===== config.mk =====
export PLATFORM = asap7
export DESIGN_NAME = bus_arb2_rr
export DESIGN_NICKNAME = d
export VERILOG_FILES = /design/src/rtl/bus_arb2_rr.sv
export SDC_FILE = /design/constraint.sdc
export NUM_CORES = 1
export LEC_CHECK = 0
export ABC_AREA = 0
export BUFFER_PORTS_ARGS = -buffer_cell BUFx2_ASAP7_75t_R
export CELL_PAD_IN_SITES_DETAIL_PLACEMENT = 1
export CELL_PAD_IN_SITES_GLOBAL_PLACEMENT = 2
export CORE_MARGIN = 2
export CORE_UTILIZATION = 18
export CORNER = BC
export CTS_CLUSTER_DIAMETER = 50
export CTS_CLUSTER_SIZE = 24
export DETAILED_ROUTE_END_ITERATION = 8
export PLACE_DENSITY_LB_ADDON = 0.1
export SETUP_SLACK_MARGIN = 15.0
export SYNTH_ARGS = -nofsm -noshare
export SYNTH_HDL_FRONTEND = slang
export SYNTH_SLANG_ARGS = --single-unit

===== constraint.sdc =====
# times in ps, capacitances in fF
create_clock -name clk_i -period 290 [get_ports clk_i]
set_input_delay 43.5 -clock clk_i [delete_from_list [all_inputs] [get_ports clk_i]]
set_output_delay 43.5 -clock clk_i [all_outputs]
set_load 0.5 [all_outputs]

===== src/rtl/bus_arb2_rr.sv =====
// Two-master to one-slave arbiter for the req/ack/resp bus. Grants round-robin
// (or fixed m0 priority) and routes read responses back through an in-order ID FIFO.
module bus_arb2_rr #(
  parameter int    ID_DEPTH = 4,
  parameter string RR_EN    = "YES"
) (
  input  logic                      clk_i,
  input  logic                      rst_i,
  input  logic                      m0_req_i,
  input  logic                      m0_we_i,
  input  logic [31:0]               m0_addr_bi,
  input  logic [31:0]               m0_wdata_bi,
  input  logic [3:0]                m0_be_bi,
  output logic                      m0_ack_o,
  output logic                      m0_resp_o,
  output logic [31:0]               m0_rdata_bo,
  input  logic                      m1_req_i,
  input  logic                      m1_we_i,
  input  logic [31:0]               m1_addr_bi,
  input  logic [31:0]               m1_wdata_bi,
  input  logic [3:0]                m1_be_bi,
  output logic                      m1_ack_o,
  output logic                      m1_resp_o,
  output logic [31:0]               m1_rdata_bo,
  output logic                      s_req_o,
  output logic                      s_we_o,
  output logic [31:0]               s_addr_bo,
  output logic [31:0]               s_wdata_bo,
  output logic [3:0]                s_be_bo,
  input  logic                      s_ack_i,
  input  logic                      s_resp_i,
  input  logic [31:0]               s_rdata_bi,
  output logic                      err_o,
  output logic [$clog2(ID_DEPTH):0] outstanding_o
);

  localparam int            PW      = $clog2(ID_DEPTH);
  localparam int            CW      = PW + 1;
  localparam logic [CW-1:0] DEPTH_C = CW'(ID_DEPTH);
  localparam logic [CW-1:0] CNT_ONE = CW'(1);
  localparam logic [PW-1:0] PTR_ONE = PW'(1);
  localparam bit            RR_ON   = (RR_EN == "YES");

  logic          id_mem_q [ID_DEPTH];
  logic [PW-1:0] wr_ptr_q;
  logic [PW-1:0] rd_ptr_q;
  logic [CW-1:0] cnt_q;
  logic [CW-1:0] cnt_d;
  logic          prio_q;
  logic          err_q;

  logic full_s;
  logic empty_s;
  logic elig0_s;
  logic elig1_s;
  logic win_vld_s;
  logic win_id_s;
  logic accept_s;
  logic push_s;
  logic pop_s;
  logic head_id_s;

  // Eligibility and winner; the full-block uses registered occupancy only.
  always_comb begin
    full_s    = (cnt_q == DEPTH_C);
    empty_s   = (cnt_q == {CW{1'b0}});
    elig0_s   = m0_req_i & (m0_we_i | ~full_s);
    elig1_s   = m1_req_i & (m1_we_i | ~full_s);
    win_vld_s = (elig0_s | elig1_s) & rst_i;
    if (elig0_s & elig1_s) begin
      win_id_s = RR_ON ? prio_q : 1'b0;
    end else if (elig1_s) begin
      win_id_s = 1'b1;
    end else begin
      win_id_s = 1'b0;
    end
  end

  // Slave-side request mux, zeroed when nobody is granted.
  always_comb begin
    s_req_o    = win_vld_s;
    s_we_o     = 1'b0;
    s_addr_bo  = 32'h0000_0000;
    s_wdata_bo = 32'h0000_0000;
    s_be_bo    = 4'b0000;
    if (win_vld_s && win_id_s) begin
      s_we_o     = m1_we_i;
      s_addr_bo  = m1_addr_bi;
      s_wdata_bo = m1_wdata_bi;
      s_be_bo    = m1_be_bi;
    end else if (win_vld_s) begin
      s_we_o     = m0_we_i;
      s_addr_bo  = m0_addr_bi;
      s_wdata_bo = m0_wdata_bi;
      s_be_bo    = m0_be_bi;
    end else begin
      s_we_o     = 1'b0;
    end
  end

  // Ack passthrough, FIFO events and response routing by the head ID.
  always_comb begin
    accept_s    = win_vld_s & s_ack_i;
    push_s      = accept_s & ~s_we_o;
    pop_s       = s_resp_i & ~empty_s;
    head_id_s   = id_mem_q[rd_ptr_q];
    m0_ack_o    = accept_s & ~win_id_s;
    m1_ack_o    = accept_s & win_id_s;
    m0_resp_o   = pop_s & ~head_id_s;
    m1_resp_o   = pop_s & head_id_s;
    m0_rdata_bo = m0_resp_o ? s_rdata_bi : 32'h0000_0000;
    m1_rdata_bo = m1_resp_o ? s_rdata_bi : 32'h0000_0000;
    case ({push_s, pop_s})
      2'b10:   cnt_d = cnt_q + CNT_ONE;
      2'b01:   cnt_d = cnt_q - CNT_ONE;
      default: cnt_d = cnt_q;
    endcase
  end

  // ID FIFO, arbitration priority and sticky stray-response flag.
  always_ff @(posedge clk_i or negedge rst_i) begin
    if (!rst_i) begin
      for (int i = 0; i < ID_DEPTH; i++) begin
        id_mem_q[i] <= 1'b0;
      end
      wr_ptr_q <= {PW{1'b0}};
      rd_ptr_q <= {PW{1'b0}};
      cnt_q    <= {CW{1'b0}};
      prio_q   <= 1'b0;
      err_q    <= 1'b0;
    end else begin
      cnt_q <= cnt_d;
      if (push_s) begin
        id_mem_q[wr_ptr_q] <= win_id_s;
        wr_ptr_q           <= wr_ptr_q + PTR_ONE;
      end
      if (pop_s) begin
        rd_ptr_q <= rd_ptr_q + PTR_ONE;
      end
      if (accept_s && RR_ON) begin
        prio_q <= ~win_id_s;
      end
      if (s_resp_i && empty_s) begin
        err_q <= 1'b1;
      end
    end
  end

  assign err_o         = err_q;
  assign outstanding_o = cnt_q;

endmodule


==> results.py, run 1 <==
metrics = {
    "sta": {
        "final_hold_viol_count": 0,
        "worstMarginPinSlew_ps": 62.09,
        "tns_ps": 0,
        "grt_setup_unrepaired": "yes",
        "maxSlewViolCount": 0,
        "min_period_ps": 278.9,
        "slew_headroom": 0.8060,
        "skew_ps": 1.746,
        "period_share": 0.9616,
        "setup_viol": 0,
        "fmax_mhz": 3586,
    },
    "worst_setup_path": {
        "start_kind": "flop",
        "path_max_fanout": 18,
        "cp-end-kind": "output pin",
        "cp-startpoint": "outstanding_o[1]$_DFFE_PN0P_",
        "critPathRequiredTime_ps": 247,
        "path_cells": "NAND2x2 > BUFx3 > OAI21x1 > AOI21x1 > BUFx6f > BUFx12f > AND2x2 > AO21x1 > AND2x2 > BUFx2",
        "timing.rr.start": "outstanding_o[1]$_DFFE_PN0P_",
        "max_stage_delay_ps": 50,
        "crit_slowest_cell": "DFFASRHQNx1",
        "cp_common_cell": "AND2x2",
        "crit_buf_inv": 4,
        "cpLargestDelayFamily": "buffers and inverters",
        "critical_path_class": "flop to output pin",
        "critPathArrivalTime_ps": 235,
    },
    "detailed_routing": {
        "vias": 4749,
        "wl_per_cell_um": 2.535,
        "via_per_inst": 5.777,
        "antenna_left": 0,
        "drc": 0,
        "drtPass1Iterations": 2,
        "wirelength_mm": 2.084,
        "drt_iter0_drc": 72,
    },
    "clocking": {
        "numCtsBuffers": 3,
        "cts_tree": "built",
        "cts.sinks": 13,
        "cts-htree-levels": 1,
        "clk_latency_ps": 37,
        "clock_path_buffers": 2,
        "hold_buffers": 0,
        "cts-root-buf": "BUFx4",
        "cts.clk_slew.worst_paths_ps": 13,
    },
    "synth": {
        "synthDominantCellAreaShare": 0.3930,
        "seq_area_frac_synth": 0.1287,
        "synth_cell_types": 25,
        "avgSynthCellArea_um2": 0.09868,
        "synthTopCellsByArea": "AND2x2, AO21x1, DFFASRHQNx1",
        "netlist_instances": 388,
        "yosysTopAreaCell": "AND2x2",
        "syn_area_um2": 38.29,
        "ys_ff_latch": 13,
        "synth_warnings": 1,
    },
    "power_and_ir_drop": {
        "power.leakage_nw": 45.92,
        "power_switching_mw": 0.4521,
        "clkPwrFrac": 0.046,
        "internal-power_mw": 0.6946,
        "ir_drop_mv": 3.277,
        "fin_total_pwr_mw": 1.147,
        "p_comb_frac": 0.816,
        "swShare": 0.3943,
        "power.density_nw_per_um2": 17170,
        "p_seq_frac": 0.138,
    },
    "final_layout": {
        "drive_gt1_frac": 0.7570,
        "nets": 893,
        "final_core_util": 0.3214,
        "antennaDiodeCount": 0,
        "syn2layout_area_growth_pct": 74.49,
    },
    "worst_hold_path": {
        "hp-class": "input pin to async pin",
    },
    "placement": {
        "finalWeightedCongestion": 0.5614,
        "port_buffers": 317,
        "dp.final_hpwl_mm": 1.806,
    },
    "floorplan": {
        "coreArea_um2": 207.9,
        "die_w_um": 18.58,
        "io_pins": 318,
        "die-area_um2": 345.4,
        "rows": 53,
        "die_height_um": 18.58,
        "start_util": 0.1842,
    },
    "flow_run": {
        "maxCapViolCount": 0,
    },
    "global_route": {
        "grt_first_pass_wirelength_mm": 2.922,
        "grt_overflow": 0,
        "grtUsageTotal": 0.06796,
        "grt_pass1_vias": 4944,
        "grt_max_degree": 40,
    },
    "outcome": {
        "status": "completed",
    },
}
metal layers:
metal  track usage  routed length [µm]  up-vias
M3          0.1247                 853      413
M2          0.1011                 591     2205
M6               0                   0        0
M4         0.06852                 381      221
M7               0                   0        -
M5         0.04535                 259        0
M1               -                   -     1910
sequential cells by signal (all words and copies together), names as in the netlist:
register and count:
wr_ptr_q 2, id_mem_q 4, outstanding_o 3, prio_q 1
rd_ptr_q 2, err_o 1
layout by cell type (no fill, tap or decap), drive strengths merged, types with 2 or more instances in the layout:
master,count
INV,10
OR4,3
AOI21,2
BUF,350
OAI21,6
AO21,74
OR2,3
TIEHI,13
OAI22,2
NAND2,5
OR3,2
OA21,7
AND2,172
AND3,35
AND5,3
DFFASRHQN,13
XNOR2,7
NOR2,6
logic make-up after synthesis:
group / count (synthesis) / share of synthesized area
other: 1 / 0.001142
AO/OA/AOI/OAI: 92 / 0.2239
flip-flops: 13 / 0.1287
AND/OR/NAND/NOR: 230 / 0.5308
buffers and inverters: 45 / 0.08568
XOR/XNOR: 7 / 0.02970
what timing repair did:
| action | in CTS | in global routing |
|---|---|---|
| endpoints found under the setup margin | 103 | 89 |
| gates cloned | 0 | 6 |
| setup buffers | 4 | 6 |
| pin swaps | 0 | 8 |
| gates resized for setup | 4 | 30 |
final timing paths:
| path | end | slack (ps) | cells past startpoint |
|---|---|---|---|
| worst max-delay path | s_wdata_bo[15] | 11 | 10 |
| worst min-delay path | rd_ptr_q[1]$_DFFE_PN0P_ | 11 | 1 |
| worst max register to register | outstanding_o[1]$_DFFE_PN0P_ | 67 | 8 |
| worst min register to register | id_mem_q[2]$_DFFE_PN0P_ | 40 | 1 |
| max in group asynchronous | wr_ptr_q[0]$_DFFE_PN0P_ | 270 | 1 |
| min in group clk_i | err_o$_DFFE_PN0P_ | 25 | 2 |
synth_stat cells:
cell type	instances
AND4x1	1
DFFASRHQNx1	13
TIEHIx1	1
BUFx3	10
INVx1	10
BUFx6f	2
NAND2x2	1
BUFx2	23
AND5x1	3
AO21x1	74
NOR2x1	6
XNOR2x2	6
OR2x2	3
NAND2x1	4
AND3x1	35
AOI21x1	2
OR4x1	3
OAI22x1	2
OA211x2	1
OAI21x1	6
AND2x2	172
OA21x2	6
AO22x2	1
XNOR2x1	1
OR3x1	2
cell type report:
type	instances	area, µm²
clock buffers	4	0.3791
tie cells	13	0.5686
repair buffers	346	26.78
inverters	10	0.4374
well taps	106	3.091
multi-input cells	330	30.62
flip-flops and latches	13	4.928
fillers	1408	141.1
metrics by stage:
step	setup WS, ps	std cells	hold WS, ps	cell area (µm²)
6_report	11.15	822	10.63	66.81
5_1_grt	3.166	822	10.66	66.81
4_1_cts	11.73	810	11.35	64.49
3_5_place_dp	30.23	802	39.95	63.64
3_3_place_gp	30.86	802	39.79	63.64
2_1_floorplan	53.82	400	26.60	38.81
power groups by stage:
stage               Combinational, mW  Sequential (mW)  Clock (mW)
floorplan                       0.581            0.164           0
global placement                0.881            0.163           0
detailed placement              0.886            0.163           0
CTS                             0.901            0.159      0.0537
global route                    0.989            0.161      0.0559
finish                          0.936            0.158      0.0529
Note: power is estimated with default switching activity, not from simulation.
==> run 2, diff against run 1 <==
- CORE_UTILIZATION: 18 -> 19
- clock period: 290 -> 330 ps (I/O delays scaled with it)
==> results.py, run 2 (same netlist as run 1, synthesis figures left out) <==
metrics = {
    "sta": {
        "fin_ws_ps": 14.07,
        "tns_ps": 0,
        "fmax_mhz": 3165,
        "maxSlewViolCount": 0,
        "grt_setup_unrepaired": "no",
        "slew_headroom": 0.6741,
        "setup_viol": 0,
        "min_period_ps": 315.9,
        "worstMarginPinSlew_ps": 104.3,
        "final_hold_viol_count": 0,
        "period_share": 0.9574,
        "skew_ps": 1.137,
    },
    "clocking": {
        "clock_path_buffers": 2,
        "cts-htree-levels": 1,
        "clk_latency_ps": 37,
        "cts-root-buf": "BUFx4",
        "cts_tree": "built",
        "numCtsBuffers": 3,
        "cts_resized": 0,
        "cts.clk_slew.worst_paths_ps": 13,
        "cts.sinks": 13,
    },
    "placement": {
        "place_ws_ps": 55.78,
        "dp.final_hpwl_mm": 1.720,
        "finalWeightedCongestion": 0.5628,
        "port_buffers": 317,
    },
    "worst_hold_path": {
        "hp-class": "input pin to async pin",
    },
    "detailed_routing": {
        "dr_wl_m3_um": 761,
        "wirelength_mm": 1.955,
        "vias": 4710,
        "drtPass1Iterations": 3,
        "antenna_left": 0,
        "wl_per_cell_um": 2.429,
        "m4_length_um": 368,
        "via_per_inst": 5.851,
        "drc": 0,
        "m2_length_um": 517,
        "drt_iter0_drc": 70,
    },
    "power_and_ir_drop": {
        "power.density_nw_per_um2": 15070,
        "swShare": 0.3956,
        "clkPwrFrac": 0.047,
        "internal-power_mw": 0.5847,
        "power.leakage_nw": 43.42,
        "p_comb_frac": 0.806,
        "p_seq_frac": 0.146,
        "power_switching_mw": 0.3828,
        "ir_drop_mv": 3.890,
    },
    "final_layout": {
        "nFillCells": 1387,
        "largest-register": "id_mem_q",
        "final_core_util": 0.3309,
        "largest_reg_flops": 4,
        "antennaDiodeCount": 0,
        "drive_gt1_frac": 0.7511,
        "syn2layout_area_growth_pct": 67.71,
        "mostFrequentLayoutCell": "BUFx2",
        "layout.cells.most_common_list": "BUFx2, AND2x2, AO21x1, AND3x1",
        "nets": 880,
    },
    "flow_run": {
        "maxCapViolCount": 0,
    },
    "global_route": {
        "grt_overflow": 0,
        "grtUsageTotal": 0.06707,
        "grt_first_pass_wirelength_mm": 2.766,
        "grt_max_degree": 53,
        "grt_pass1_vias": 4802,
    },
    "floorplan": {
        "die-area_um2": 331.1,
        "rows": 51,
        "start_util": 0.1973,
        "die_height_um": 18.20,
        "io_pins": 318,
        "die_w_um": 18.20,
        "coreArea_um2": 194.1,
    },
    "worst_setup_path": {
        "cp-end-kind": "output pin",
        "reg2reg_slack_ps": 112,
        "path_max_fanout": 52,
        "critPathArrivalTime_ps": 266,
        "critPathRequiredTime_ps": 281,
        "critical_path_class": "flop to output pin",
        "start_kind": "flop",
    },
    "outcome": {
        "status": "completed",
    },
}
==> run 2: cell types whose count changed in the layout (fill, tap and decap cells not counted) <==
cell	delta
AND2x2	+8
AND2x4	-8
AO21x1	+1
AO21x2	-1
BUFx10	-1
BUFx12f	-3
BUFx2	+8
BUFx3	-13
BUFx4f	-3
OA21x2	-1
==> run 2: layout make-up <==
type                            count  area, µm²  share of cell area
Inverter                           10     0.4374            0.006812
Clock buffer                        4     0.3791            0.005904
Multi-Input combinational cell    329      30.03              0.4678
Sequential cell                    13      4.928             0.07675
Timing Repair Buffer              334      24.89              0.3876
Tap cell                          102      2.974             0.04632
Tie cell                           13     0.5686            0.008856
==> run 2: stage by stage <==
stage	cell area [µm²]	hold WS, ps	power (mW)	instances
after global routing	64.21	17.87	1.019	805
final	64.21	16.44	0.9675	805
after floorplan	38.81	32.60	0.6551	400
after detailed placement	63.04	39.56	0.9049	792
after CTS	63.51	18.23	0.9550	797
after global placement	63.04	39.41	0.8991	792
==> run 2: final timing paths <==
check | end | depth (start not counted) | from
worst max-delay path | s_wdata_bo[20] | 8 | outstanding_o[1]$_DFFE_PN0P_
worst min-delay path | rd_ptr_q[1]$_DFFE_PN0P_ | 1 | rst_i
worst max register to register | outstanding_o[1]$_DFFE_PN0P_ | 6 | outstanding_o[2]$_DFFE_PN0P_
worst min register to register | id_mem_q[2]$_DFFE_PN0P_ | 1 | id_mem_q[2]$_DFFE_PN0P_
max in group asynchronous | err_o$_DFFE_PN0P_ | 1 | rst_i
min in group clk_i | err_o$_DFFE_PN0P_ | 2 | s_resp_i
==> run 2: power by group through the flow <==
| stage | combinational [mW] | clock (mW) | sequential (mW) |
|---|---|---|---|
| global placement | 0.751 | 0 | 0.148 |
| detailed placement | 0.756 | 0 | 0.149 |
| global route | 0.826 | 0.0490 | 0.145 |
| floorplan | 0.511 | 0 | 0.144 |
| finish | 0.780 | 0.0457 | 0.142 |
| CTS | 0.764 | 0.0465 | 0.145 |
==> run 2: layer usage <==
layer  part of all wire  vias up  global-route usage
M1                    -     1882                   -
M2                 0.26     2200             0.09810
M3                 0.39      410              0.1187
M4                 0.19      218             0.06337
M5                 0.16        0             0.05684
M6                    0        0                   0
M7                    0        -                   0
==> run 2: worst max-delay path, stage by stage, from the launching register on <==
cell and delay (ps):
DFFASRHQNx1 54, NAND2x2 20, OA21x2 25, AOI21x1 11, BUFx6f 22, AND2x2 29, AO21x1 15, AND2x2 14
BUFx2 14
==> run 2: repair_timing <==
item                                    CTS  global route
pin swaps                                 0             1
endpoints found under the hold margin     0             0
endpoints found under the setup margin   11            68
setup buffers                             1             8
hold buffers                              0             0
==> run 3, diff against run 2 <==
- ABC_AREA: 0 -> 1
==> results.py, run 3 <==
metrics = {
    "final_layout": {
        "syn2layout_area_growth_pct": 75.94,
        "multiInputGateArea_um2": 27.16,
        "drive_gt1_frac": 0.8051,
        "layout.cells.most_common_list": "BUFx2, OA21x2, AND3x1, AND2x2, BUFx3",
        "design_area_um2": 62.69,
        "nFillCells": 1286,
        "largest_reg_flops": 4,
        "final_cells": 762,
        "mostFrequentLayoutCell": "BUFx2",
        "largest-register": "id_mem_q",
        "antennaDiodeCount": 0,
        "nets": 839,
        "register_area_um2": 4.928,
    },
    "power_and_ir_drop": {
        "swShare": 0.4193,
        "internal-power_mw": 0.5510,
        "p_seq_frac": 0.141,
        "power.density_nw_per_um2": 15130,
        "p_comb_frac": 0.811,
        "ir_drop_mv": 3.607,
        "power_switching_mw": 0.3978,
        "power.leakage_nw": 38.79,
        "clkPwrFrac": 0.048,
    },
    "synth": {
        "synthDominantCellAreaShare": 0.3924,
        "synthTopCellsByArea": "OA21x2, DFFASRHQNx1, AND2x2",
        "synth_comb_area_leader": "compound AO/OA/AOI/OAI gates",
        "yosys.area_share.adder": 0,
        "yosys.area_share.simple": 0.2688,
        "seq_area_frac_synth": 0.1383,
        "synthXorXnorAreaFrac": 0.02700,
        "yosysMostFrequentCell": "OA21x2",
        "ys.flop_type": "DFFASRHQNx1",
        "avgSynthCellArea_um2": 0.1061,
        "synth_warnings": 1,
        "synth_cell_types": 22,
        "ys_ff_latch": 13,
        "synth_common_cells": "OA21x2, AND2x2, AND3x1, BUFx2, INVx1",
        "async_flop_share": 1.000,
        "netlist_instances": 336,
        "yosysTopAreaCell": "OA21x2",
        "syn_area_um2": 35.63,
        "synth-compound-area-share": 0.4660,
    },
    "worst_setup_path": {
        "start_kind": "flop",
        "path_cells": "BUFx3 > NAND3x1 > OAI21x1 > OAI21x1 > BUFx4 > OA21x2 > OA21x2 > BUFx2",
        "max_stage_delay_ps": 54,
        "r2r-end": "id_mem_q[3]$_DFFE_PN0P_",
        "cp-end-kind": "output pin",
        "r2r_cells": 11,
        "cp.depth": 8,
        "cp-startpoint": "outstanding_o[1]$_DFFE_PN0P_",
        "path_max_fanout": 29,
        "reg2reg_slack_ps": 77,
        "critPathArrivalTime_ps": 253,
        "crit_buf_inv": 3,
        "critPathRequiredTime_ps": 281,
        "setup.worst_path.end": "s_wdata_bo[4]",
        "cpLargestDelayFamily": "buffers and inverters",
        "critical_path_class": "flop to output pin",
        "crit_slowest_cell": "DFFASRHQNx1",
        "timing.rr.start": "outstanding_o[1]$_DFFE_PN0P_",
    },
    "sta": {
        "setup_viol": 0,
        "final_hold_viol_count": 0,
        "period_share": 0.9172,
        "worstMarginPinSlew_ps": 73.84,
        "fmax_mhz": 3304,
        "tns_ps": 0,
        "skew_ps": 1.302,
        "grt_setup_unrepaired": "no",
        "slew_headroom": 0.7693,
        "maxSlewViolCount": 0,
        "min_period_ps": 302.7,
    },
    "floorplan": {
        "die_height_um": 17.69,
        "die_w_um": 17.69,
        "io_pins": 318,
        "rows": 50,
        "start_util": 0.1940,
        "die-area_um2": 313.1,
        "coreArea_um2": 183.7,
    },
    "detailed_routing": {
        "wl_per_cell_um": 2.736,
        "drtPass1Iterations": 4,
        "drc": 0,
        "drt_iter0_drc": 64,
        "via_per_inst": 6.058,
        "antenna_left": 0,
        "wirelength_mm": 2.085,
        "vias": 4616,
    },
    "clocking": {
        "cts-htree-levels": 1,
        "numCtsBuffers": 3,
        "cts.sinks": 13,
        "cts_tree": "built",
        "cts-root-buf": "BUFx4",
        "cts.clk_slew.worst_paths_ps": 13,
        "clock_path_buffers": 2,
        "clk_latency_ps": 37,
    },
    "global_route": {
        "grt_first_pass_wirelength_mm": 2.965,
        "grt_overflow": 0,
        "grtUsageTotal": 0.07600,
        "grt_pass1_vias": 4578,
        "grt_max_degree": 60,
    },
    "outcome": {
        "status": "completed",
    },
    "worst_hold_path": {
        "hp-class": "input pin to async pin",
    },
    "placement": {
        "place_area_um2": 60.89,
        "port_buffers": 317,
        "finalWeightedCongestion": 0.5651,
        "dp.final_hpwl_mm": 1.829,
        "post-place-cells": 743,
    },
    "flow_run": {
        "maxCapViolCount": 0,
    },
}
[run 3: changes by cell type after synthesis, sizes merged, moves of 10 or more]
cell / delta
AND2: -139
OA21: +131
AO21: -64
INV: +10
[run 3: kinds of logic (layout without fill, tap and decap cells)]
kind of cell | after synthesis | after routing
compound gates | 162 | 162
xor+xnor | 6 | 6
buf+inv | 54 | 368
flops | 13 | 13
other cells | 1 | 13
simple gates | 100 | 100
[run 3: power by group through the flow]
stage	clock network, mW	logic (mW)	registers, mW
2_1_floorplan	0	0.492	0.135
3_3_place_gp	0	0.738	0.139
3_5_place_dp	0	0.739	0.140
4_1_cts	0.0465	0.749	0.136
5_1_grt	0.0486	0.813	0.136
6_report	0.0456	0.769	0.134
[run 3: final cells by class]
cell class                 count  area share
clock buffer                   4    0.006047
inverter                      20     0.01488
multi-input combinational    268      0.4333
sequential                    13     0.07860
tap                          100     0.04651
tie                           13    0.009070
timing repair buffer         344      0.4116
[run 3: worst register-to-register path, stage by stage (launching register included)]
cell and delay, ps:
DFFASRHQNx1 54, BUFx3 21, NAND3x1 16, OAI21x1 13
OAI21x1 18, BUFx3 18, NOR2x1 8, OAI21x1 24
BUFx3 27, NOR2x2 13, AO21x1 19, NAND2x1 9
[run 3: what timing repair did]
| item | in CTS | in global routing |
|---|---|---|
| endpoints found under the setup margin | 38 | 116 |
| hold buffers | 0 | 0 |
| setup buffers | 3 | 11 |
| cloned | 0 | 1 |
| resized for setup | 0 | 4 |
| pin swaps | 1 | 4 |
[run 3: per-layer routing]
layer	vias to the layer above	wire length [µm]	GRT usage
M3	378	810	0.1290
M6	0	0	0
M2	2241	631	0.1256
M7	-	0	0
M5	2	302	0.06233
M1	1798	-	-
M4	197	341	0.06449
[run 3: how the worst min path moves through the flow]
| stage | cells after the start | end | from | slack, ps |
|---|---|---|---|---|
| 2_1_floorplan | 0 | err_o$_DFFE_PN0P_ | rst_i | 33 |
| 3_3_place_gp | 2 | err_o$_DFFE_PN0P_ | err_o$_DFFE_PN0P_ | 46 |
| 3_5_place_dp | 2 | err_o$_DFFE_PN0P_ | err_o$_DFFE_PN0P_ | 47 |
| 4_1_cts | 2 | id_mem_q[2]$_DFFE_PN0P_ | rst_i | 26 |
| 5_1_grt | 2 | id_mem_q[0]$_DFFE_PN0P_ | rst_i | 26 |
| 6_report | 2 | id_mem_q[2]$_DFFE_PN0P_ | rst_i | 25 |
[run 3: stage by stage]
| step | power [mW] | setup slack [ps] | hold WS (ps) | utilization |
|---|---|---|---|---|
| floorplan | 0.6270 | 79.62 | 32.60 | - |
| global placement | 0.8767 | 54.97 | 45.92 | 0.3314 |
| detailed placement | 0.8783 | 52.49 | 46.63 | 0.3314 |
| CTS | 0.9316 | 15.07 | 25.61 | 0.3349 |
| global route | 0.9983 | 17.39 | 25.52 | 0.3413 |
| finish | 0.9489 | 27.31 | 24.65 | 0.3413 |
